Note: the PDK is modified. The flow below ran on IHP SG13G2 with a modified .lib file, in which the cells' delays, pin capacitances and power were randomly rescaled. The results are therefore not those of the original IHP SG13G2. The other PDK files (.lef, .gds, wire RC) are unchanged.

$ cat src/rtl/l2_pkg.sv
// Shared types and default sizing for the L2 control-register slice.
// Flush walker state encoding lives here so the top and the walker agree.
package l2_pkg;

  typedef enum logic [1:0] {
    IDLE = 2'd0,
    WALK = 2'd1,
    DONE = 2'd2
  } flush_state_t;

  localparam int DEF_N_MSHR = 16;
  localparam int DEF_N_SETS = 256;
  localparam int DEF_N_WAYS = 16;

endpackage

$ cat src/rtl/l2_flush_walker.sv
// Flush walker: steps (set, way) from (0,0) upward, way fastest; position valid the cycle after flush_start.
// Holds position while flush_adv is low; flush_done pulses for one cycle after the last (set, way) is accepted.
module l2_flush_walker
  import l2_pkg::*;
#(
  parameter int N_SETS   = DEF_N_SETS,
  parameter int N_WAYS   = DEF_N_WAYS,
  parameter int SET_BITS = $clog2(N_SETS),
  parameter int WAY_BITS = $clog2(N_WAYS)
) (
  input  logic                clk,
  input  logic                rst,
  input  logic                flush_start,
  input  logic                flush_adv,
  output logic                flush_valid,
  output logic [SET_BITS-1:0] flush_set,
  output logic [WAY_BITS-1:0] flush_way,
  output logic                flush_done
);

  localparam logic [SET_BITS-1:0] LAST_SET = SET_BITS'(N_SETS - 1);
  localparam logic [WAY_BITS-1:0] LAST_WAY = WAY_BITS'(N_WAYS - 1);

  flush_state_t state;

  always_ff @(posedge clk or negedge rst) begin
    if (!rst) begin
      state       <= IDLE;
      flush_valid <= 1'b0;
      flush_set   <= '0;
      flush_way   <= '0;
      flush_done  <= 1'b0;
    end else begin
      case (state)
        IDLE: begin
          if (flush_start) begin
            state       <= WALK;
            flush_valid <= 1'b1;
            flush_set   <= '0;
            flush_way   <= '0;
          end
        end
        WALK: begin
          if (flush_adv) begin
            if (flush_way == LAST_WAY) begin
              flush_way <= '0;
              if (flush_set == LAST_SET) begin
                // Last position accepted: drop valid and announce completion.
                flush_set   <= '0;
                state       <= DONE;
                flush_valid <= 1'b0;
                flush_done  <= 1'b1;
              end else begin
                flush_set <= flush_set + SET_BITS'(1);
              end
            end else begin
              flush_way <= flush_way + WAY_BITS'(1);
            end
          end
        end
        DONE: begin
          state      <= IDLE;
          flush_done <= 1'b0;
          flush_set  <= '0;
          flush_way  <= '0;
        end
        default: begin
          state       <= IDLE;
          flush_valid <= 1'b0;
          flush_done  <= 1'b0;
        end
      endcase
    end
  end

endmodule

$ cat src/rtl/l2_ctrl_regs.sv
// L2 control registers: MSHR free counter, stall/conflict/atomic flags, fwd-stall tracking, flush walker.
// All outputs registered, one-cycle update latency; no backpressure except the flush walker's flush_adv.
module l2_ctrl_regs
  import l2_pkg::*;
#(
  parameter int N_MSHR    = DEF_N_MSHR,
  parameter int MSHR_BITS = $clog2(N_MSHR),
  parameter int N_SETS    = DEF_N_SETS,
  parameter int SET_BITS  = $clog2(N_SETS),
  parameter int N_WAYS    = DEF_N_WAYS,
  parameter int WAY_BITS  = $clog2(N_WAYS)
) (
  input  logic                 clk,
  input  logic                 rst,
  input  logic                 mshr_alloc,
  input  logic                 mshr_free,
  input  logic [MSHR_BITS-1:0] mshr_free_idx,
  input  logic                 set_evict_stall,
  input  logic                 clr_evict_stall,
  input  logic                 set_set_conflict,
  input  logic                 clr_set_conflict,
  input  logic                 set_fwd_stall,
  input  logic [MSHR_BITS-1:0] fwd_stall_entry_in,
  input  logic                 clr_fwd_stall,
  input  logic                 set_ongoing_atomic,
  input  logic                 clr_ongoing_atomic,
  input  logic                 flush_start,
  input  logic                 flush_adv,
  output logic [MSHR_BITS:0]   mshr_cnt,
  output logic                 mshr_full,
  output logic                 mshr_empty,
  output logic                 mshr_err,
  output logic                 evict_stall,
  output logic                 set_conflict,
  output logic                 fwd_stall,
  output logic                 fwd_stall_ended,
  output logic                 ongoing_atomic,
  output logic [MSHR_BITS-1:0] fwd_stall_entry,
  output logic                 flush_valid,
  output logic [SET_BITS-1:0]  flush_set,
  output logic [WAY_BITS-1:0]  flush_way,
  output logic                 flush_done
);

  localparam logic [MSHR_BITS:0] CNT_MAX = (MSHR_BITS + 1)'(N_MSHR);

  logic [MSHR_BITS:0] cnt_nxt;
  logic               err_nxt;
  logic               fwd_hit;

  // Simultaneous alloc+free cancel out; out-of-range moves are dropped and flagged.
  always_comb begin
    cnt_nxt = mshr_cnt;
    err_nxt = mshr_err;
    if (mshr_alloc && !mshr_free) begin
      if (mshr_cnt == '0) err_nxt = 1'b1;
      else                cnt_nxt = mshr_cnt - 1'b1;
    end else if (mshr_free && !mshr_alloc) begin
      if (mshr_cnt == CNT_MAX) err_nxt = 1'b1;
      else                     cnt_nxt = mshr_cnt + 1'b1;
    end
  end

  // Compared against the currently captured entry, not one being loaded this cycle.
  assign fwd_hit = fwd_stall && mshr_free && (mshr_free_idx == fwd_stall_entry);

  always_ff @(posedge clk or negedge rst) begin
    if (!rst) begin
      mshr_cnt        <= CNT_MAX;
      mshr_full       <= 1'b0;
      mshr_empty      <= 1'b1;
      mshr_err        <= 1'b0;
      evict_stall     <= 1'b0;
      set_conflict    <= 1'b0;
      ongoing_atomic  <= 1'b0;
      fwd_stall       <= 1'b0;
      fwd_stall_ended <= 1'b0;
      fwd_stall_entry <= '0;
    end else begin
      mshr_cnt   <= cnt_nxt;
      mshr_full  <= (cnt_nxt == '0);
      mshr_empty <= (cnt_nxt == CNT_MAX);
      mshr_err   <= err_nxt;

      if (clr_evict_stall)      evict_stall <= 1'b0;
      else if (set_evict_stall) evict_stall <= 1'b1;

      if (clr_set_conflict)      set_conflict <= 1'b0;
      else if (set_set_conflict) set_conflict <= 1'b1;

      if (clr_ongoing_atomic)      ongoing_atomic <= 1'b0;
      else if (set_ongoing_atomic) ongoing_atomic <= 1'b1;

      if (clr_fwd_stall) begin
        fwd_stall       <= 1'b0;
        fwd_stall_ended <= 1'b0;
      end else if (set_fwd_stall) begin
        fwd_stall       <= 1'b1;
        fwd_stall_entry <= fwd_stall_entry_in;
        fwd_stall_ended <= 1'b0;
      end else if (fwd_hit) begin
        fwd_stall_ended <= 1'b1;
      end
    end
  end

  l2_flush_walker #(
    .N_SETS  (N_SETS),
    .N_WAYS  (N_WAYS),
    .SET_BITS(SET_BITS),
    .WAY_BITS(WAY_BITS)
  ) u_flush_walker (
    .clk        (clk),
    .rst        (rst),
    .flush_start(flush_start),
    .flush_adv  (flush_adv),
    .flush_valid(flush_valid),
    .flush_set  (flush_set),
    .flush_way  (flush_way),
    .flush_done (flush_done)
  );

endmodule

$ cat config.mk
export PLATFORM = ihp-sg13g2
export DESIGN_NAME = l2_ctrl_regs
export DESIGN_NICKNAME = d
export VERILOG_FILES = /design/src/rtl/l2_pkg.sv /design/src/rtl/l2_flush_walker.sv /design/src/rtl/l2_ctrl_regs.sv
export SDC_FILE = /design/constraint.sdc
export NUM_CORES = 1
export LEC_CHECK = 0
export BUFFER_PORTS_ARGS = -buffer_cell sg13g2_buf_1
export CORE_MARGIN = 17
export CORE_UTILIZATION = 47
export CTS_CLUSTER_DIAMETER = 60
export DETAILED_ROUTE_END_ITERATION = 8
export LIB_FILES = /design/modified/sg13g2_stdcell_typ_1p20V_25C.lib
export MAX_ROUTING_LAYER = Metal4
export PLACE_DENSITY = 0.73
export SYNTH_ARGS = -nofsm -noshare
export SYNTH_HDL_FRONTEND = slang
export SYNTH_SLANG_ARGS = --single-unit
export TNS_END_PERCENT = 50
$ cat constraint.sdc
create_clock -name clk -period 3.2 [get_ports clk]
set_input_delay 0.64 -clock clk [delete_from_list [all_inputs] [get_ports clk]]
set_output_delay 0.64 -clock clk [all_outputs]
set_load 0.01 [all_outputs]
$ cat ihp-sg13g2_excerpts/config.mk
# From ihp-sg13g2/config.mk (excerpt)
# A value set with ?= is a default, which the design's own settings replace.
export DONT_USE_CELLS += \
sg13g2_lgcp_1 \
sg13g2_sighold \
sg13g2_slgcp_1 \
sg13g2_dfrbp_2
export MIN_ROUTING_LAYER    ?= Metal2
export MAX_ROUTING_LAYER    ?= Metal5
$ cat ihp-sg13g2_excerpts/tech.lef
# From ihp-sg13g2/lef/sg13g2_tech.lef (excerpt)
LAYER Metal1
  TYPE ROUTING ;
  DIRECTION HORIZONTAL ;
  PITCH 0.42 ;
  WIDTH 0.16 ;
END Metal1
LAYER Metal2
  TYPE ROUTING ;
  DIRECTION VERTICAL ;
  PITCH 0.48 ;
  WIDTH 0.20 ;
END Metal2
LAYER Metal3
  TYPE ROUTING ;
  DIRECTION HORIZONTAL ;
  PITCH 0.42 ;
  WIDTH 0.20 ;
END Metal3
LAYER Metal4
  TYPE ROUTING ;
  DIRECTION VERTICAL ;
  PITCH 0.48 ;
  WIDTH 0.20 ;
END Metal4
LAYER Metal5
  TYPE ROUTING ;
  DIRECTION HORIZONTAL ;
  PITCH 0.42 ;
  WIDTH 0.20 ;
END Metal5
# From ihp-sg13g2/lef/sg13g2_stdcell.lef (excerpt)
SITE CoreSite
  CLASS CORE ;
  SIZE 0.48 BY 3.78 ;
END CoreSite
$ cat ihp-sg13g2_excerpts/setRC.tcl
# From ihp-sg13g2/setRC.tcl (excerpt)
# kohm/um and pF/um, for estimates until the routed wires are extracted.
set_layer_rc -layer Metal2 -resistance 2.53519E-03 -capacitance 1.69121E-04
set_layer_rc -layer Metal3 -resistance 1.54329E-03 -capacitance 1.82832E-04
set_layer_rc -layer Metal4 -resistance 6.31424E-04 -capacitance 1.66454E-04
set_layer_rc -layer Metal5 -resistance 6.84051E-04 -capacitance 8.57431E-05
set_wire_rc -signal -resistance 2.07259E-03 -capacitance 1.73072E-04
set_wire_rc -clock -resistance 2.48603E-03 -capacitance 1.44812E-04
$ cat ihp-sg13g2_excerpts/modified/cells.lib
/* modified .lib: these are not the original PDK's values */
/* An excerpt, not the whole library; the values are the modified ones that the flow read. It holds,
   for a selection of cell families, the type with the most total area after synthesis of run 1. It
   also covers part of the worst setup path after layout of run 1. Delay tables are given for some
   arcs of that path, cut to the rows and columns near its slews and loads. Where several tables fit
   an arc's edges, the slowest sets its delay; tables that set no delay on this path are left out.
   The other tables are samples, cut to their first index points. Other cells, attributes and tables
   are omitted. */
/* /design/modified/sg13g2_stdcell_typ_1p20V_25C.lib (modified) */
library (sg13g2_stdcell_typ_1p20V_25C) {
  delay_model : table_lookup;
  capacitive_load_unit (1,pf);
  leakage_power_unit : "1pW";
  time_unit : "1ns";
  voltage_unit : "1V";
  nom_voltage : 1.2;
  power_lut_template (POWER_7x7ds1) {
    variable_1 : input_transition_time;
    variable_2 : total_output_net_capacitance;
  }
  lu_table_template (TIMING_DELAY_7x7ds1) {
    variable_1 : input_net_transition;
    variable_2 : total_output_net_capacitance;
  }
  power_lut_template (passive_POWER_7x1ds1) {
    variable_1 : input_transition_time;
  }
  cell (sg13g2_a21oi_1) {
    area : 9.072;
    cell_leakage_power : 113.332;
    pin (Y) {
      direction : "output";
      function : "!((A1*A2)+B1)";
      max_capacitance : 0.3;
    }
    pin (A1) {
      direction : "input";
      capacitance : 0.00232072;
    }
    pin (A2) {
      direction : "input";
      capacitance : 0.00234811;
    }
    pin (B1) {
      direction : "input";
      capacitance : 0.00221628;
    }
  }
  cell (sg13g2_a221oi_1) {
    area : 14.5152;
    pin (Y) {
      direction : "output";
      function : "!((A1*A2)+(B1*B2)+C1)";
      max_capacitance : 0.3;
      timing () {
        related_pin : "B2";
        timing_sense : negative_unate;
        timing_type : combinational;
        when : "(A1 * !A2 * B1 * !C1)";
        cell_rise (TIMING_DELAY_7x7ds1) {
          index_1 ("0.0186, 0.0966");
          index_2 ("0.001, 0.0234, 0.039");
          values ( \
            "0.159931, 0.457281, 0.661788", \
            "0.203038, 0.503009, 0.708012" \
          );
        }
      }
    }
    pin (A1) {
      direction : "input";
      capacitance : 0.00228424;
    }
    pin (A2) {
      direction : "input";
      capacitance : 0.0023119;
    }
    pin (B1) {
      direction : "input";
      capacitance : 0.00225189;
    }
    pin (B2) {
      direction : "input";
      capacitance : 0.00232585;
    }
    pin (C1) {
      direction : "input";
      capacitance : 0.00219904;
    }
  }
  cell (sg13g2_and3_1) {
    area : 12.7008;
    cell_leakage_power : 149.595;
    pin (X) {
      direction : "output";
      function : "(A*B*C)";
      max_capacitance : 0.3;
    }
    pin (A) {
      direction : "input";
      capacitance : 0.00271322;
    }
    pin (B) {
      direction : "input";
      capacitance : 0.00269042;
    }
    pin (C) {
      direction : "input";
      capacitance : 0.00269905;
    }
  }
  cell (sg13g2_and4_1) {
    area : 14.5152;
    pin (X) {
      direction : "output";
      function : "(A*B*C*D)";
      max_capacitance : 0.3;
      timing () {
        related_pin : "B";
        timing_sense : positive_unate;
        timing_type : combinational;
        cell_rise (TIMING_DELAY_7x7ds1) {
          index_1 ("0.0966, 0.174, 0.3294");
          index_2 ("0.001, 0.0234");
          values ( \
            "0.188455, 0.288654", \
            "0.216672, 0.318624", \
            "0.260504, 0.365998" \
          );
        }
      }
    }
    pin (A) {
      direction : "input";
      capacitance : 0.00253565;
    }
    pin (B) {
      direction : "input";
      capacitance : 0.0026705;
    }
    pin (C) {
      direction : "input";
      capacitance : 0.00266557;
    }
    pin (D) {
      direction : "input";
      capacitance : 0.00267409;
    }
  }
  cell (sg13g2_buf_1) {
    area : 7.2576;
    pin (X) {
      direction : "output";
      function : "A";
      max_capacitance : 0.3;
      timing () {
        related_pin : "A";
        timing_sense : positive_unate;
        timing_type : combinational;
        cell_rise (TIMING_DELAY_7x7ds1) {
          index_1 ("0.0186, 0.0966");
          index_2 ("0.001, 0.0234, 0.039");
          values ( \
            "0.0785274, 0.182198, 0.251048", \
            "0.131099, 0.23578, 0.304742" \
          );
        }
      }
    }
    pin (A) {
      direction : "input";
      capacitance : 0.00217285;
    }
  }
  cell (sg13g2_buf_8) {
    area : 23.5872;
    cell_leakage_power : 796.593;
    pin (X) {
      direction : "output";
      function : "A";
      max_capacitance : 2.4;
    }
    pin (A) {
      direction : "input";
      capacitance : 0.00822315;
    }
  }
  cell (sg13g2_dfrbpq_1) {
    area : 48.9888;
    cell_leakage_power : 730.038;
    pin (Q) {
      direction : "output";
      function : "IQ";
      max_capacitance : 0.3;
      timing () {
        related_pin : "CLK";
        timing_sense : non_unate;
        timing_type : rising_edge;
        cell_rise (TIMING_DELAY_7x7ds1) {
          index_1 ("0.0186, 0.0966, 0.174");
          index_2 ("0.001, 0.0234");
          values ( \
            "0.161001, 0.228203", \
            "0.199699, 0.267493", \
            "0.226139, 0.293807" \
          );
        }
      }
    }
    pin (CLK) {
      direction : "input";
      capacitance : 0.00254811;
      internal_power () {
        rise_power (passive_POWER_7x1ds1) {
          index_1 ("0.0186, 0.0966");
          values ( \
            "0.0107154, 0.0103407" \
          );
        }
      }
    }
    pin (D) {
      direction : "input";
      capacitance : 0.00130605;
    }
    pin (RESET_B) {
      direction : "input";
      capacitance : 0.00467973;
    }
    ff (IQ,IQN) {
      clear : "RESET_B'";
      clocked_on : "CLK";
      next_state : "D";
    }
  }
  cell (sg13g2_inv_1) {
    area : 5.4432;
    cell_leakage_power : 86.3144;
    pin (Y) {
      direction : "output";
      function : "!(A)";
      max_capacitance : 0.3;
      timing () {
        related_pin : "A";
        timing_sense : negative_unate;
        timing_type : combinational;
        cell_rise (TIMING_DELAY_7x7ds1) {
          index_1 ("0.0186, 0.0966");
          index_2 ("0.001, 0.0234");
          values ( \
            "0.0277623, 0.114611", \
            "0.0537751, 0.171962" \
          );
        }
      }
    }
    pin (A) {
      direction : "input";
      capacitance : 0.00324022;
    }
  }
  cell (sg13g2_mux2_1) {
    area : 18.144;
    cell_leakage_power : 339.948;
    pin (X) {
      direction : "output";
      function : "(!S*A0)+(S*A1)";
      max_capacitance : 0.3;
      timing () {
        related_pin : "S";
        timing_sense : negative_unate;
        timing_type : combinational;
        when : "(A0 * !A1)";
        cell_fall (TIMING_DELAY_7x7ds1) {
          index_1 ("0.0966, 0.174, 0.3294");
          index_2 ("0.001, 0.0234");
          values ( \
            "0.251108, 0.347476", \
            "0.282168, 0.378363", \
            "0.326722, 0.423054" \
          );
        }
      }
    }
    pin (A0) {
      direction : "input";
      capacitance : 0.00283616;
    }
    pin (A1) {
      direction : "input";
      capacitance : 0.0029423;
    }
    pin (S) {
      direction : "input";
      capacitance : 0.00515132;
    }
  }
  cell (sg13g2_nand2_1) {
    area : 7.2576;
    cell_leakage_power : 104.807;
    pin (Y) {
      direction : "output";
      function : "!(A*B)";
      max_capacitance : 0.3;
      timing () {
        related_pin : "A";
        timing_sense : negative_unate;
        timing_type : combinational;
        cell_rise (TIMING_DELAY_7x7ds1) {
          index_1 ("0.0186, 0.0966, 0.174");
          index_2 ("0.001, 0.0234, 0.039");
          values ( \
            "0.0265801, 0.101627, 0.152212", \
            "0.0511356, 0.15153, 0.20392", \
            "0.0633898, 0.19107, 0.249718" \
          );
        }
      }
    }
    pin (A) {
      direction : "input";
      capacitance : 0.00242418;
    }
    pin (B) {
      direction : "input";
      capacitance : 0.00250162;
    }
  }
  cell (sg13g2_nor2_1) {
    area : 7.2576;
    cell_leakage_power : 126.044;
    pin (Y) {
      direction : "output";
      function : "!(A+B)";
      max_capacitance : 0.3;
      internal_power () {
        related_pin : "B";
        rise_power (POWER_7x7ds1) {
          index_1 ("0.0186, 0.0966, 0.174");
          index_2 ("0.001, 0.0234, 0.039");
          values ( \
            "0.00167468, 0.00198792, 0.0019898", \
            "0.00161214, 0.00179802, 0.00182465", \
            "0.00172767, 0.00178143, 0.00179571" \
          );
        }
      }
    }
    pin (A) {
      direction : "input";
      capacitance : 0.00273661;
    }
    pin (B) {
      direction : "input";
      capacitance : 0.00262715;
    }
  }
  cell (sg13g2_nor2b_1) {
    area : 9.072;
    pin (Y) {
      direction : "output";
      function : "!(A+!B_N)";
      max_capacitance : 0.3;
      timing () {
        related_pin : "B_N";
        timing_sense : positive_unate;
        timing_type : combinational;
        cell_rise (TIMING_DELAY_7x7ds1) {
          index_1 ("0.0966, 0.174");
          index_2 ("0.001, 0.0234, 0.039");
          values ( \
            "0.136003, 0.305711, 0.421902", \
            "0.163816, 0.333757, 0.449906" \
          );
        }
      }
    }
    pin (A) {
      direction : "input";
      capacitance : 0.00263113;
    }
    pin (B_N) {
      direction : "input";
      capacitance : 0.00203934;
    }
  }
  cell (sg13g2_o21ai_1) {
    area : 9.072;
    cell_leakage_power : 210.222;
    pin (Y) {
      direction : "output";
      function : "!((A1+A2)*B1)";
      max_capacitance : 0.3;
      timing () {
        related_pin : "A1";
        timing_sense : negative_unate;
        timing_type : combinational;
        cell_rise (TIMING_DELAY_7x7ds1) {
          index_1 ("0.0186, 0.0966, 0.174");
          index_2 ("0.001, 0.0234, 0.039");
          values ( \
            "0.0601573, 0.201264, 0.297886", \
            "0.0858135, 0.230429, 0.327305", \
            "0.102496, 0.255389, 0.352619" \
          );
        }
      }
      internal_power () {
        related_pin : "B1";
        rise_power (POWER_7x7ds1) {
          index_1 ("0.0186, 0.0966, 0.174");
          index_2 ("0.001, 0.0234");
          values ( \
            "0.00150174, 0.00195714", \
            "0.00136574, 0.00174785", \
            "0.00149723, 0.00161957" \
          );
        }
      }
    }
    pin (A1) {
      direction : "input";
      capacitance : 0.00256238;
    }
    pin (A2) {
      direction : "input";
      capacitance : 0.00253886;
    }
    pin (B1) {
      direction : "input";
      capacitance : 0.00243932;
    }
  }
  cell (sg13g2_or4_1) {
    area : 14.5152;
    cell_leakage_power : 135.279;
    pin (X) {
      direction : "output";
      function : "(A+B+C+D)";
      max_capacitance : 0.3;
      timing () {
        related_pin : "A";
        timing_sense : positive_unate;
        timing_type : combinational;
        cell_rise (TIMING_DELAY_7x7ds1) {
          index_1 ("0.0186, 0.0966, 0.174");
          index_2 ("0.001, 0.0234");
          values ( \
            "0.0641725, 0.130331", \
            "0.105098, 0.171112", \
            "0.133379, 0.200566" \
          );
        }
      }
    }
    pin (A) {
      direction : "input";
      capacitance : 0.00279488;
    }
    pin (B) {
      direction : "input";
      capacitance : 0.00269692;
    }
    pin (C) {
      direction : "input";
      capacitance : 0.00266154;
    }
    pin (D) {
      direction : "input";
      capacitance : 0.00257287;
    }
  }
  cell (sg13g2_xor2_1) {
    area : 14.5152;
    cell_leakage_power : 218.084;
    pin (X) {
      direction : "output";
      function : "(A^B)";
      max_capacitance : 0.3;
      timing () {
        related_pin : "A";
        timing_sense : non_unate;
        timing_type : combinational;
        cell_rise (TIMING_DELAY_7x7ds1) {
          index_1 ("0.0186, 0.0966");
          index_2 ("0.001, 0.0234, 0.039");
          values ( \
            "0.0745823, 0.242147, 0.356912", \
            "0.110921, 0.284184, 0.399322" \
          );
        }
      }
    }
    pin (A) {
      direction : "input";
      capacitance : 0.00505584;
    }
    pin (B) {
      direction : "input";
      capacitance : 0.00451934;
    }
  }
}
Results with the modified .lib:
Word-level counts from Yosys, hierarchy flattened:

Index checks and enable logic that the tools add are counted.

* register bits: 33
* bits of input ports: 22
* output and inout bits: 31
* word-level logic and storage cells: 100

* $add $sub $neg: 4
* eq/ne operators: 12
* muxes and demuxes: 42
* bitwise operators: 3
* reductions and logical operators: 24

Operators by type and width (count)
* 2-to-1 mux 8 bit: 4
* case mux 8 bit (3 select lines): 1
* 2-to-1 mux 1 bit: 22
* 2-to-1 mux 5 bit: 4
* 2-to-1 mux 4 bit: 3
* case mux 4 bit (3 select lines): 1
* AND reduction 4 bit: 3
* nonzero test 2 bit: 6
* == test 5 bit (second input constant): 2
* logical NOT 5 bit: 2
* adder 8 x 1 -> 8 bit (second input constant): 1
* == test 8 bit (second input constant): 1
* 2-to-1 mux 2 bit: 4
* != test 2 x 1 -> 1 bit (second input constant): 3
* AND reduction 3 bit: 2
* nonzero test 3 bit: 2
* adder 5 x 1 -> 5 bit (second input constant): 1
* AND reduction 5 bit: 1
* subtractor 5 x 1 -> 5 bit (second input constant): 1
* adder 4 x 1 -> 4 bit (second input constant): 1
* == test 4 bit: 1
* == test 4 bit (second input constant): 1
* logical AND 1 bit: 4
* != test 2 bit (second input constant): 2
* other kinds (9): 12

Logic depth before layout (Yosys ltp):

Gate-level depths: netlist of run 1.

* word-level depth: 5
* mapped depth: 6
* depth with buffers taken out: 5

By module:

From an unflattened synthesis of run 1, not the netlist that was laid out.

* cells, all modules: 211
* area total of the unflattened synthesis: 3479.7 um^2

By module, submodules not included
* l2_ctrl_regs: times used 1, cells each 104, area each 1818.0 um^2
* l2_flush_walker: times used 1, cells each 107, area each 1661.8 um^2

Least setup slack after synthesis of run 1:

OpenSTA, ideal clock, no wires.

* path kind: in2reg
* start: input mshr_free
* end: register mshr_full
* data arrival time: 1.623 ns
* required time: 3.073 ns
* path slack: 1.451 ns
* stages: 4
* buffers on the path: 0
* path through: nor2b_1 > mux2_1 > a221oi_1 > and4_1

* longest elaborated chain between the ends: 4
* elaborated cells between the ends (all ways): 6
* those cells by class: mux: 2; reduce/logical: 4

RTL lines
* start, declared: line l2_ctrl_regs.sv:16 `input logic mshr_free,`
* logical AND 1 bit or logical NOT 1 bit (tied branches): line l2_ctrl_regs.sv:58, l2_ctrl_regs.sv:55
* 2-to-1 mux 5 bit or logical AND 1 bit (tied branches): line l2_ctrl_regs.sv:58, l2_ctrl_regs.sv:55
* 2-to-1 mux 5 bit *: line l2_ctrl_regs.sv:55 `if (mshr_alloc && !mshr_free) begin`
* logical NOT 5 bit *: line l2_ctrl_regs.sv:81 `mshr_full <= (cnt_nxt == '0);`
* end signal, assigned: line l2_ctrl_regs.sv:81
* end, declared: line l2_ctrl_regs.sv:30 `output logic mshr_full,`

Mark *: on every way between the ends. The rest lies on a longest branch, timed or not.
A chain may end at the register's enable or synchronous reset.

Worst setup path after layout of run 1:

Same ends and word-level chain as after synthesis.

Use of the excerpt's cells after synthesis of run 1:

Instances and area
* dfrbpq_1: count 33, area of all instances 1616.6 um^2
* o21ai_1: count 19, area of all instances 172.4 um^2
* nor2_1: count 19, area of all instances 137.9 um^2
* mux2_1: count 7, area of all instances 127.0 um^2
* a21oi_1: count 12, area of all instances 108.9 um^2
* nand2_1: count 15, area of all instances 108.9 um^2
* inv_1: count 19, area of all instances 103.4 um^2
* and3_1: count 5, area of all instances 63.5 um^2
* and4_1: count 4, area of all instances 58.1 um^2
* xor2_1: count 4, area of all instances 58.1 um^2
* nor2b_1: count 6, area of all instances 54.4 um^2
* buf_8: count 2, area of all instances 47.2 um^2
* a221oi_1: count 3, area of all instances 43.5 um^2
* buf_1: count 3, area of all instances 21.8 um^2
* or4_1: count 1, area of all instances 14.5 um^2
* types not in the excerpt (16): count 54, area of all instances 578.4 um^2
* all cells: count 206, area of all instances 3314.5 um^2

Slew, load and delay along the final worst setup path of run 1:

With extracted wires. A load is pins plus wire; the timer also models wire resistance, so a delay can differ from the table's value at that load.

* path kind: in2reg
* arrival at the input port: 0.6400 ns

Arc by arc
* buf_1: arc A->X, transitions rise->rise, wire delay to the input 0.0000 ns, slew at the input 0.0000 ns, load capacitance 0.0154 pF, cell delay 0.1323 ns
* nor2b_1: arc B_N->Y, transitions rise->rise, wire delay to the input 0.0001 ns, slew at the input 0.1104 ns, load capacitance 0.0229 pF, cell delay 0.3070 ns
* mux2_1: arc S->X, transitions rise->fall, wire delay to the input 0.0002 ns, slew at the input 0.2622 ns, load capacitance 0.0070 pF, cell delay 0.3333 ns
* a221oi_1: arc B2->Y, transitions fall->rise, wire delay to the input 0.0000 ns, slew at the input 0.0677 ns, load capacitance 0.0090 pF, cell delay 0.2938 ns
* and4_1: arc B->X, transitions rise->rise, wire delay to the input 0.0001 ns, slew at the input 0.2623 ns, load capacitance 0.0018 pF, cell delay 0.2453 ns

* data arrival time: 1.9522 ns
* required time: 3.4542 ns
* path slack: 1.5020 ns

Results with the modified .lib:
==> results of run 1 <==
-- through the flow --
step	utilization	total power [uW]	std cells	hold slack, ps	setup WS (ps)
3_3_place_gp	0.561	938	268	295	1170
4_1_cts	0.591	1250	284	312	1540
3_5_place_dp	0.561	941	268	293	1150
5_1_grt	0.591	1310	284	333	1350
6_report	0.591	1240	284	305	1500
2_1_floorplan	-	834	206	298	1450
-- metal layers --
metal / share of wire / wire (um) / GRT usage / up-vias
Metal4: 0.014 / 86 / 0 / 0
Metal3: 0.38 / 2320 / 0.0859 / 28
Metal1: - / - / - / 904
Metal2: 0.60 / 3670 / 0.178 / 681
Metal5: 0 / 0 / - / -
-- cell usage in the layout (no fill, tap or decap), drive strengths merged --
cell,instances
a21o,2
a21oi,13
a221oi,3
a22oi,10
and2,2
and3,5
and4,4
buf,86
dfrbpq,33
inv,19
mux2,7
nand2,15
nand2b,10
nand3,4
nand3b,2
nand4,7
nor2,19
nor2b,6
nor3,5
nor4,6
o21ai,19
or2,1
or4,1
xnor2,1
xor2,4
-- power by group --
part	switching [uW]	internal, uW	total, uW
clock network	99.1	211	310
registers	39.1	612	652
logic	147	132	280
total	286	956	1240
-- layout make-up --
type                            count  area share
Clock buffer                       16      0.0496
Inverter                           19      0.0264
Multi-Input combinational cell    146       0.381
Sequential cell                    33       0.413
Timing Repair Buffer               70       0.130
-- registers in the layout (all words and copies together) (netlist names) --
name / count
u_flush_walker.flush_set: 8
mshr_cnt: 5
fwd_stall_entry: 4
u_flush_walker.flush_way: 4
u_flush_walker.state: 2
evict_stall: 1
fwd_stall: 1
fwd_stall_ended: 1
mshr_empty: 1
mshr_err: 1
mshr_full: 1
ongoing_atomic: 1
set_conflict: 1
u_flush_walker.flush_done: 1
u_flush_walker.flush_valid: 1
-- critical path, delay by kind of cell --
kind                   cells  cell delay [ps]
AOI/OAI and AO/OA          1              290
muxes                      1              330
buffers and inverters      1              130
and+or+nand+nor            2              560
-- kinds of logic (layout without fill, tap and decap cells) --
| family | count (synthesis) | count (layout) | synth area share |
|---|---|---|---|
| DFF | 33 | 33 | 0.488 |
| muxes | 7 | 7 | 0.0383 |
| and+or+nand+nor | 87 | 87 | 0.247 |
| buffers and inverters | 27 | 105 | 0.0619 |
| xor gates and xnor gates | 5 | 5 | 0.0219 |
| AOI/OAI and AO/OA | 47 | 47 | 0.143 |
-- worst min path at each step --
stage | startpoint | end | slack (ps)
6_report | mshr_err | mshr_err | 300
4_1_cts | mshr_err | mshr_err | 310
3_5_place_dp | mshr_err | mshr_err | 290
3_3_place_gp | mshr_err | mshr_err | 300
5_1_grt | mshr_err | mshr_err | 330
2_1_floorplan | mshr_err | mshr_err | 300
==> flow_metrics.py, run 1 <==
metrics = {
    "status": {
        "status": "completed",
    },
    "synth": {
        "yosys_warnings": 1,
        "syn_area_um2": 3310,
        "syn_inst": 206,
        "ys_top_cells_by_count": "33 x dfrbpq_1, 19 x inv_1, 19 x nor2_1, 19 x o21ai_1, 15 x nand2_1",
        "yosys.area.top_type_share": 0.488,
        "ys_seq_area_frac": 0.488,
        "syn_nets": 228,
        "ys_ff_latch": 33,
        "synthMostInstantiatedCell": "dfrbpq_1",
        "avgSynthCellArea_um2": 16.1,
        "yosysTopAreaCell": "dfrbpq_1",
        "synth.area.top_cells": "dfrbpq_1 49%, o21ai_1 5.2%, nor2_1 4.2%",
        "ys_types": 31,
        "yosys_most_used_dff": "dfrbpq_1",
    },
    "cts": {
        "post-cts-setup-buffers": 0,
        "cts_made_buffers": 9,
        "cts.sinks": 33,
        "cts_tree": "built",
        "clockBufferDepth": 2,
        "post_cts_resized": 0,
        "root_buffer": "buf_4",
        "insertion_delay_ps": 380,
        "htree_levels": 3,
        "cts-hold-fix-buffers": 0,
        "clk_pin_slew_ps": 60,
    },
    "route": {
        "drc": 0,
        "via_per_inst": 5.68,
        "drtIter0Drc": 121,
        "via_count": 1613,
        "drt_wl_total_um": 6080,
        "wire_per_inst_um": 21.4,
        "firstDrtPassIters": 4,
        "antenna_left": 0,
    },
    "timing": {
        "period_needed_ps": 1700,
        "worst_pin_slew_ps": 436,
        "grt_setup_unrepaired": "no",
        "finalHoldViolations": 0,
        "relSlewSlack": 0.826,
        "skew_ps": 6.88,
        "tns_ps": 0,
        "maxSlewViolCount": 0,
        "finalSetupViolCount": 0,
        "max_freq_mhz": 589,
        "drv_fanout": 0,
        "fin_crit_sh": 0.531,
    },
    "global_routing": {
        "grt-ovfl-total": 0,
        "grt_max_degree": 9,
        "grt_usage": 0.0878,
        "grt_pass1_vias": 1633,
        "grt_pass1_wl_um": 9840,
        "antenna_found_initial": 0,
    },
    "finish": {
        "multi_input_area_um2": 1490,
        "antenna_cells": 0,
        "final_area_um2": 3920,
        "nFillCells": 375,
        "register_area_um2": 1620,
        "drive_above_1_share": 0.0669,
        "fin_nets": 301,
        "syn2layout_area_growth_pct": 18.1,
    },
    "critical_path": {
        "critical_path_class": "in -> reg",
        "reg2reg_from": "mshr_cnt[0]",
        "reg2reg_to": "mshr_full",
        "cpMaxStageDelayCell": "mux2_1",
        "reg2reg_slack_ps": 1510,
        "path_cells": "buf_1, nor2b_1, mux2_1, a221oi_1, and4_1",
        "start_kind": "input port",
        "endpoint_kind": "flip-flop",
        "worstPathMaxFanout": 6,
        "crit_arrival_ps": 1950,
        "startpoint": "mshr_free",
        "critPathCapture": "mshr_full",
        "cp_data_required_time_ps": 3450,
        "worstRegToRegCells": 6,
        "cpPeakStageDelay_ps": 330,
    },
    "floorplan": {
        "fp.coreArea_um2": 6630,
        "taps": 0,
        "die_w_um": 118,
        "fp-row-count": 21,
        "ios": 53,
        "initial_core_util": 0.500,
        "fp.dieH_um": 118,
        "dieArea_um2": 13900,
    },
    "placement": {
        "place_area_um2": 3720,
        "gp_congestion": 0.588,
        "io_buffers": 52,
        "dp_hpwl_um": 4740,
    },
    "power": {
        "ir_drop_v": 0.00259,
        "p_leak_uw": 0.207,
        "powerDensity_nw_per_um2": 317,
    },
    "hold_path": {
        "hold_depth": 2,
        "hold_path.class": "reg -> reg",
    },
    "job": {
        "maxCapViolCount": 0,
    },
}
Power figures use the tool's default switching activity.
==> run 2: changes to the inputs <==
==> constraint.sdc (replaced) <==
create_clock -name clk -period 1.75 [get_ports clk]
set_input_delay 0.35 -clock clk [delete_from_list [all_inputs] [get_ports clk]]
set_output_delay 0.35 -clock clk [all_outputs]
set_load 0.01 [all_outputs]
Results with the modified .lib:
==> run 2 against run 1 <==
  * Via count is 0.62% lower
  * Hold slack got worse by 180 ps
  * Wire length down 1.7%
  * Core utilization rose by 0.30 points
  * Non-clock buffer count grew 2
  * Setup slack lost 1200 ps
  * Largest cell class unchanged
  * Final cell count rose by 0.70%
  * Clock-buffer cell count unchanged
  * Clock skew barely moved
  * Die area unchanged
==> flow_metrics.py, run 2 (synthesis results as in run 1) <==
metrics = {
    "critical_path": {
        "worstPathMaxFanout": 8,
        "cp_data_required_time_ps": 1990,
        "reg2reg_slack_ps": 290,
        "crit_arrival_ps": 1700,
        "start_kind": "flip-flop",
        "path_cells": "nand4_1, nor4_2, a21oi_1, a21oi_2",
        "endpoint_kind": "flip-flop",
        "cpMaxStageDelayCell": "nor4_2",
        "critical_path_class": "reg -> reg",
        "cpPeakStageDelay_ps": 430,
    },
    "finish": {
        "final_common_cell": "buf_1",
        "syn2layout_area_growth_pct": 18.7,
        "nFillCells": 371,
        "final_area_um2": 3940,
        "fin_nets": 303,
        "largest_register": "u_flush_walker.flush_set",
        "register_area_um2": 1620,
        "drive_above_1_share": 0.0769,
        "layout_common_cells": "69 x buf_1, 33 x dfrbpq_1, 19 x nor2_1, 19 x o21ai_1, 19 x inv_1",
        "largest_register_ffs": 8,
        "antenna_cells": 0,
        "reg_top3": "u_flush_walker.flush_set x8, mshr_cnt x5",
        "multi_input_area_um2": 1490,
    },
    "route": {
        "metal2_length_um": 3600,
        "firstDrtPassIters": 4,
        "highest_layer": "Metal4",
        "via_per_inst": 5.60,
        "via_count": 1603,
        "wl_metal4_um": 89,
        "drt_wl_total_um": 5970,
        "wire_per_inst_um": 20.9,
        "drc": 0,
        "drtIter0Drc": 110,
        "antenna_left": 0,
        "wl_metal3_um": 2280,
    },
    "placement": {
        "io_buffers": 52,
        "gp_congestion": 0.588,
        "dp_hpwl_um": 4770,
        "place_area_um2": 3740,
    },
    "global_routing": {
        "grt_pass1_vias": 1651,
        "grt_max_degree": 9,
        "grt-ovfl-total": 0,
        "grt_pass1_wl_um": 9970,
        "antenna_found_initial": 0,
        "grt_usage": 0.0874,
    },
    "cts": {
        "clockBufferDepth": 2,
        "post-cts-setup-buffers": 0,
        "post_cts_resized": 0,
        "clk_pin_slew_ps": 70,
        "htree_levels": 3,
        "root_buffer": "buf_4",
        "cts.sinks": 33,
        "cts-hold-fix-buffers": 0,
        "cts_tree": "built",
        "cts_made_buffers": 9,
        "insertion_delay_ps": 370,
    },
    "timing": {
        "max_freq_mhz": 684,
        "fin_crit_sh": 0.836,
        "period_needed_ps": 1460,
        "grt_setup_unrepaired": "no",
        "tns_ps": 0,
        "relSlewSlack": 0.826,
        "finalHoldViolations": 0,
        "worst_pin_slew_ps": 437,
        "maxSlewViolCount": 0,
        "drv_fanout": 0,
        "finalSetupViolCount": 0,
        "skew_ps": 6.69,
    },
    "power": {
        "powerDensity_nw_per_um2": 578,
        "p_leak_uw": 0.206,
        "ir_drop_v": 0.00364,
    },
    "floorplan": {
        "initial_core_util": 0.500,
        "fp-row-count": 21,
        "dieArea_um2": 13900,
        "taps": 0,
        "fp.dieH_um": 118,
        "die_w_um": 118,
        "ios": 53,
        "fp.coreArea_um2": 6630,
    },
    "status": {
        "status": "completed",
    },
    "job": {
        "maxCapViolCount": 0,
    },
    "hold_path": {
        "hold_path.class": "in -> reg",
    },
}
run 2: metrics by stage:
stage | total power, uW | hold WS, ps | std cells | setup WS [ps] | util
after floorplan | 1520 | 298 | 206 | 291 | -
after global placement | 1730 | 293 | 270 | 161 | 0.564
after detailed placement | 1740 | 293 | 270 | 139 | 0.564
after CTS | 2290 | 122 | 286 | 255 | 0.594
after global routing | 2410 | 104 | 286 | 117 | 0.594
final | 2270 | 127 | 286 | 288 | 0.594
run 2: area by class of cell:
cell class	count	share of cell area
clock buffers	16	0.0493
flip-flops and latches	33	0.411
repair buffers	72	0.134
inverters	19	0.0263
multi-input cells	146	0.379
run 2: power breakdown:
group / switching [uW] / internal [uW] / total [uW]
registers: 88.6 / 1120 / 1210
logic: 250 / 253 / 502
clock network: 177 / 385 / 562
run 2: path summary, 6_finish.rpt:
kind                                                  start                          end  cells after the start
worst max-delay path            u_flush_walker.flush_way[0]  u_flush_walker.flush_set[1]                      4
worst min-delay path                        clr_evict_stall                  evict_stall                      2
worst max register to register  u_flush_walker.flush_way[0]  u_flush_walker.flush_set[1]                      4
worst min register to register                     mshr_err                     mshr_err                      2
max in group asynchronous                               rst      u_flush_walker.state[0]                      2
min in group asynchronous                               rst  u_flush_walker.flush_set[2]                      1
run 2: routing by layer:
metal   vias to the layer above  global-route usage
Metal5                        -                   -
Metal4                        0                   0
Metal3                       20              0.0853
Metal2                      677               0.177
Metal1                      906                   -
run 2: critical path: cells and delay by family (launching register included):
| kind | cells | cell delay [ps] |
|---|---|---|
| compound gates | 2 | 350 |
| flops | 1 | 250 |
| simple gates | 2 | 730 |
==> run 3: changes to the inputs <==
--- a/config.mk
+++ b/config.mk
@@ -12,7 +12,7 @@
 export DETAILED_ROUTE_END_ITERATION = 8
 export LIB_FILES = /design/modified/sg13g2_stdcell_typ_1p20V_25C.lib
 export MAX_ROUTING_LAYER = Metal4
-export PLACE_DENSITY = 0.73
+export PLACE_DENSITY = 0.76
 export SYNTH_ARGS = -nofsm -noshare
 export SYNTH_HDL_FRONTEND = slang
 export SYNTH_SLANG_ARGS = --single-unit
==> constraint.sdc (replaced) <==
create_clock -name clk -period 1.3 [get_ports clk]
set_input_delay 0.26 -clock clk [delete_from_list [all_inputs] [get_ports clk]]
set_output_delay 0.26 -clock clk [all_outputs]
set_load 0.01 [all_outputs]
Results with the modified .lib:
==> run 3 against run 2 <==
  * Maximum frequency is 19% higher
  * Combinational power rose by 92%
  * Critical path depth is the same
  * Power rose by 47%
  * Setup slack worse by 220 ps
  * Core utilization grew 5.0 points
  * Die area unchanged
  * Clock skew down 2.1 ps
  * Clock-buffer cell count is the same
  * Final cell count up 5.9%
  * Critical path type unchanged
==> flow_metrics.py, run 3 (synthesis results as in run 1) <==
metrics = {
    "timing": {
        "worst_slack_ps": 68.2,
        "relSlewSlack": 0.874,
        "skew_ps": 4.60,
        "max_freq_mhz": 812,
        "grt_setup_unrepaired": "yes",
        "worst_pin_slew_ps": 315,
        "maxSlewViolCount": 0,
        "tns_ps": 0,
        "finalHoldViolations": 0,
        "fin_crit_sh": 0.948,
        "period_needed_ps": 1230,
        "finalSetupViolCount": 0,
        "drv_fanout": 0,
    },
    "floorplan": {
        "die_w_um": 118,
        "fp-row-count": 21,
        "fp.coreArea_um2": 6630,
        "initial_core_util": 0.500,
        "ios": 53,
        "taps": 0,
        "fp.dieH_um": 118,
        "dieArea_um2": 13900,
    },
    "global_routing": {
        "grt_pass1_vias": 1753,
        "grt_max_degree": 9,
        "grt_usage": 0.0912,
        "grt_pass1_wl_um": 10300,
        "grt-ovfl-total": 0,
        "antenna_found_initial": 0,
    },
    "critical_path": {
        "crit_arrival_ps": 1460,
        "start_kind": "flip-flop",
        "path_cells": "and3_1, nand3_1, nor4_1, a21oi_1",
        "critical_path_class": "reg -> reg",
        "cpPeakStageDelay_ps": 250,
        "endpoint_kind": "flip-flop",
        "cp_data_required_time_ps": 1530,
        "cpMaxStageDelayCell": "nor4_1",
        "worstPathMaxFanout": 5,
    },
    "cts": {
        "clockBufferDepth": 2,
        "post-cts-setup-buffers": 0,
        "cts_tree": "built",
        "cts_made_buffers": 9,
        "clk_pin_slew_ps": 60,
        "insertion_delay_ps": 370,
        "htree_levels": 3,
        "root_buffer": "buf_4",
        "cts.sinks": 33,
    },
    "power": {
        "switching_share": 0.218,
        "p_int_uw": 2620,
        "p_leak_uw": 0.197,
        "finalPower_uw": 3340,
        "powerDensity_nw_per_um2": 784,
        "p_switching_uw": 728,
        "pwr-share-clk": 0.222,
        "power_frac_seq": 0.490,
        "ir_drop_v": 0.00516,
        "pwr-share-comb": 0.288,
    },
    "placement": {
        "dp_hpwl_um": 5070,
        "place_inst": 288,
        "io_buffers": 52,
        "place_area_um2": 3970,
        "gp_congestion": 0.621,
        "dp_slack_ps": -166,
    },
    "finish": {
        "largest_register_ffs": 8,
        "layout_common_cells": "70 x buf_1, 27 x dfrbpq_1, 19 x o21ai_1, 19 x inv_1, 18 x nor2_1",
        "reg_top3": "u_flush_walker.flush_set x8, mshr_cnt x5",
        "syn2layout_area_growth_pct": 28.7,
        "drive_above_1_share": 0.158,
        "largest_register": "u_flush_walker.flush_set",
        "final_area_um2": 4270,
        "final_common_cell": "buf_1",
        "final_cells": 303,
        "fin_nets": 320,
        "antenna_cells": 0,
    },
    "route": {
        "drt_wl_total_um": 6380,
        "antenna_left": 0,
        "firstDrtPassIters": 4,
        "via_per_inst": 5.67,
        "via_count": 1718,
        "highest_layer": "Metal4",
        "drtIter0Drc": 83,
        "wire_per_inst_um": 21.1,
        "wl_metal3_um": 2570,
        "metal2_length_um": 3610,
        "drc": 0,
        "wl_metal4_um": 203,
    },
    "hold_path": {
        "hold_path.class": "in -> reg",
    },
    "status": {
        "status": "completed",
    },
    "job": {
        "maxCapViolCount": 0,
    },
}
[run 3: cell types whose count changed in the layout (fill, tap and decap cells not counted), sizes merged]
cell  before  now
buf       88  105
[run 3: final timing paths]
path / endpoint / start / cells after the start / slack (ps)
min reg2reg: mshr_err / mshr_err / 2 / 300
min: set_conflict / clr_set_conflict / 2 / 40
max in group asynchronous: u_flush_walker.flush_set[3] / rst / 2 / 640
min in group asynchronous: u_flush_walker.flush_set[0] / rst / 1 / 210
max: u_flush_walker.state[0] / u_flush_walker.flush_set[3] / 4 / 70
max reg2reg: u_flush_walker.state[0] / u_flush_walker.flush_set[3] / 4 / 70
[run 3: power groups by stage]
| stage | Clock (uW) | Sequential [uW] | Combinational, uW |
|---|---|---|---|
| floorplan | 0 | 1670 | 386 |
| global placement | 0 | 1630 | 796 |
| detailed placement | 0 | 1630 | 808 |
| CTS | 756 | 1620 | 873 |
| global route | 808 | 1660 | 1060 |
| finish | 742 | 1640 | 963 |
[run 3: metal layers]
metal	up-vias	GRT usage
Metal5	-	-
Metal4	0	0.00409
Metal3	41	0.0954
Metal2	733	0.173
Metal1	944	-
[run 3: critical path: cells and delay by family (launching register included)]
kind | cells | cell delay, ps
simple gates | 3 | 680
flops | 1 | 240
compound gates | 1 | 180
[run 3: layout make-up]
class,instances,area (um2)
clock buffer,16,194
sequential,33,1630
inverter,19,103
fill,343,2360
timing repair buffer,89,826
multi-input combinational,146,1520
[run 3: repair_timing]
action / CTS / global route
resized for setup: 4 / 20
hold endpoints to repair: 0 / 0
hold buffers: 0 / 0
endpoints found under the setup margin: 3 / 14
pin swaps: 0 / 4
[run 3: stage by stage]
stage | utilization | hold WS (ps)
finish | 0.643 | 42.4
global placement | 0.599 | 290
CTS | 0.632 | 30.4
detailed placement | 0.599 | 288
floorplan | - | 298
global route | 0.643 | 8.04
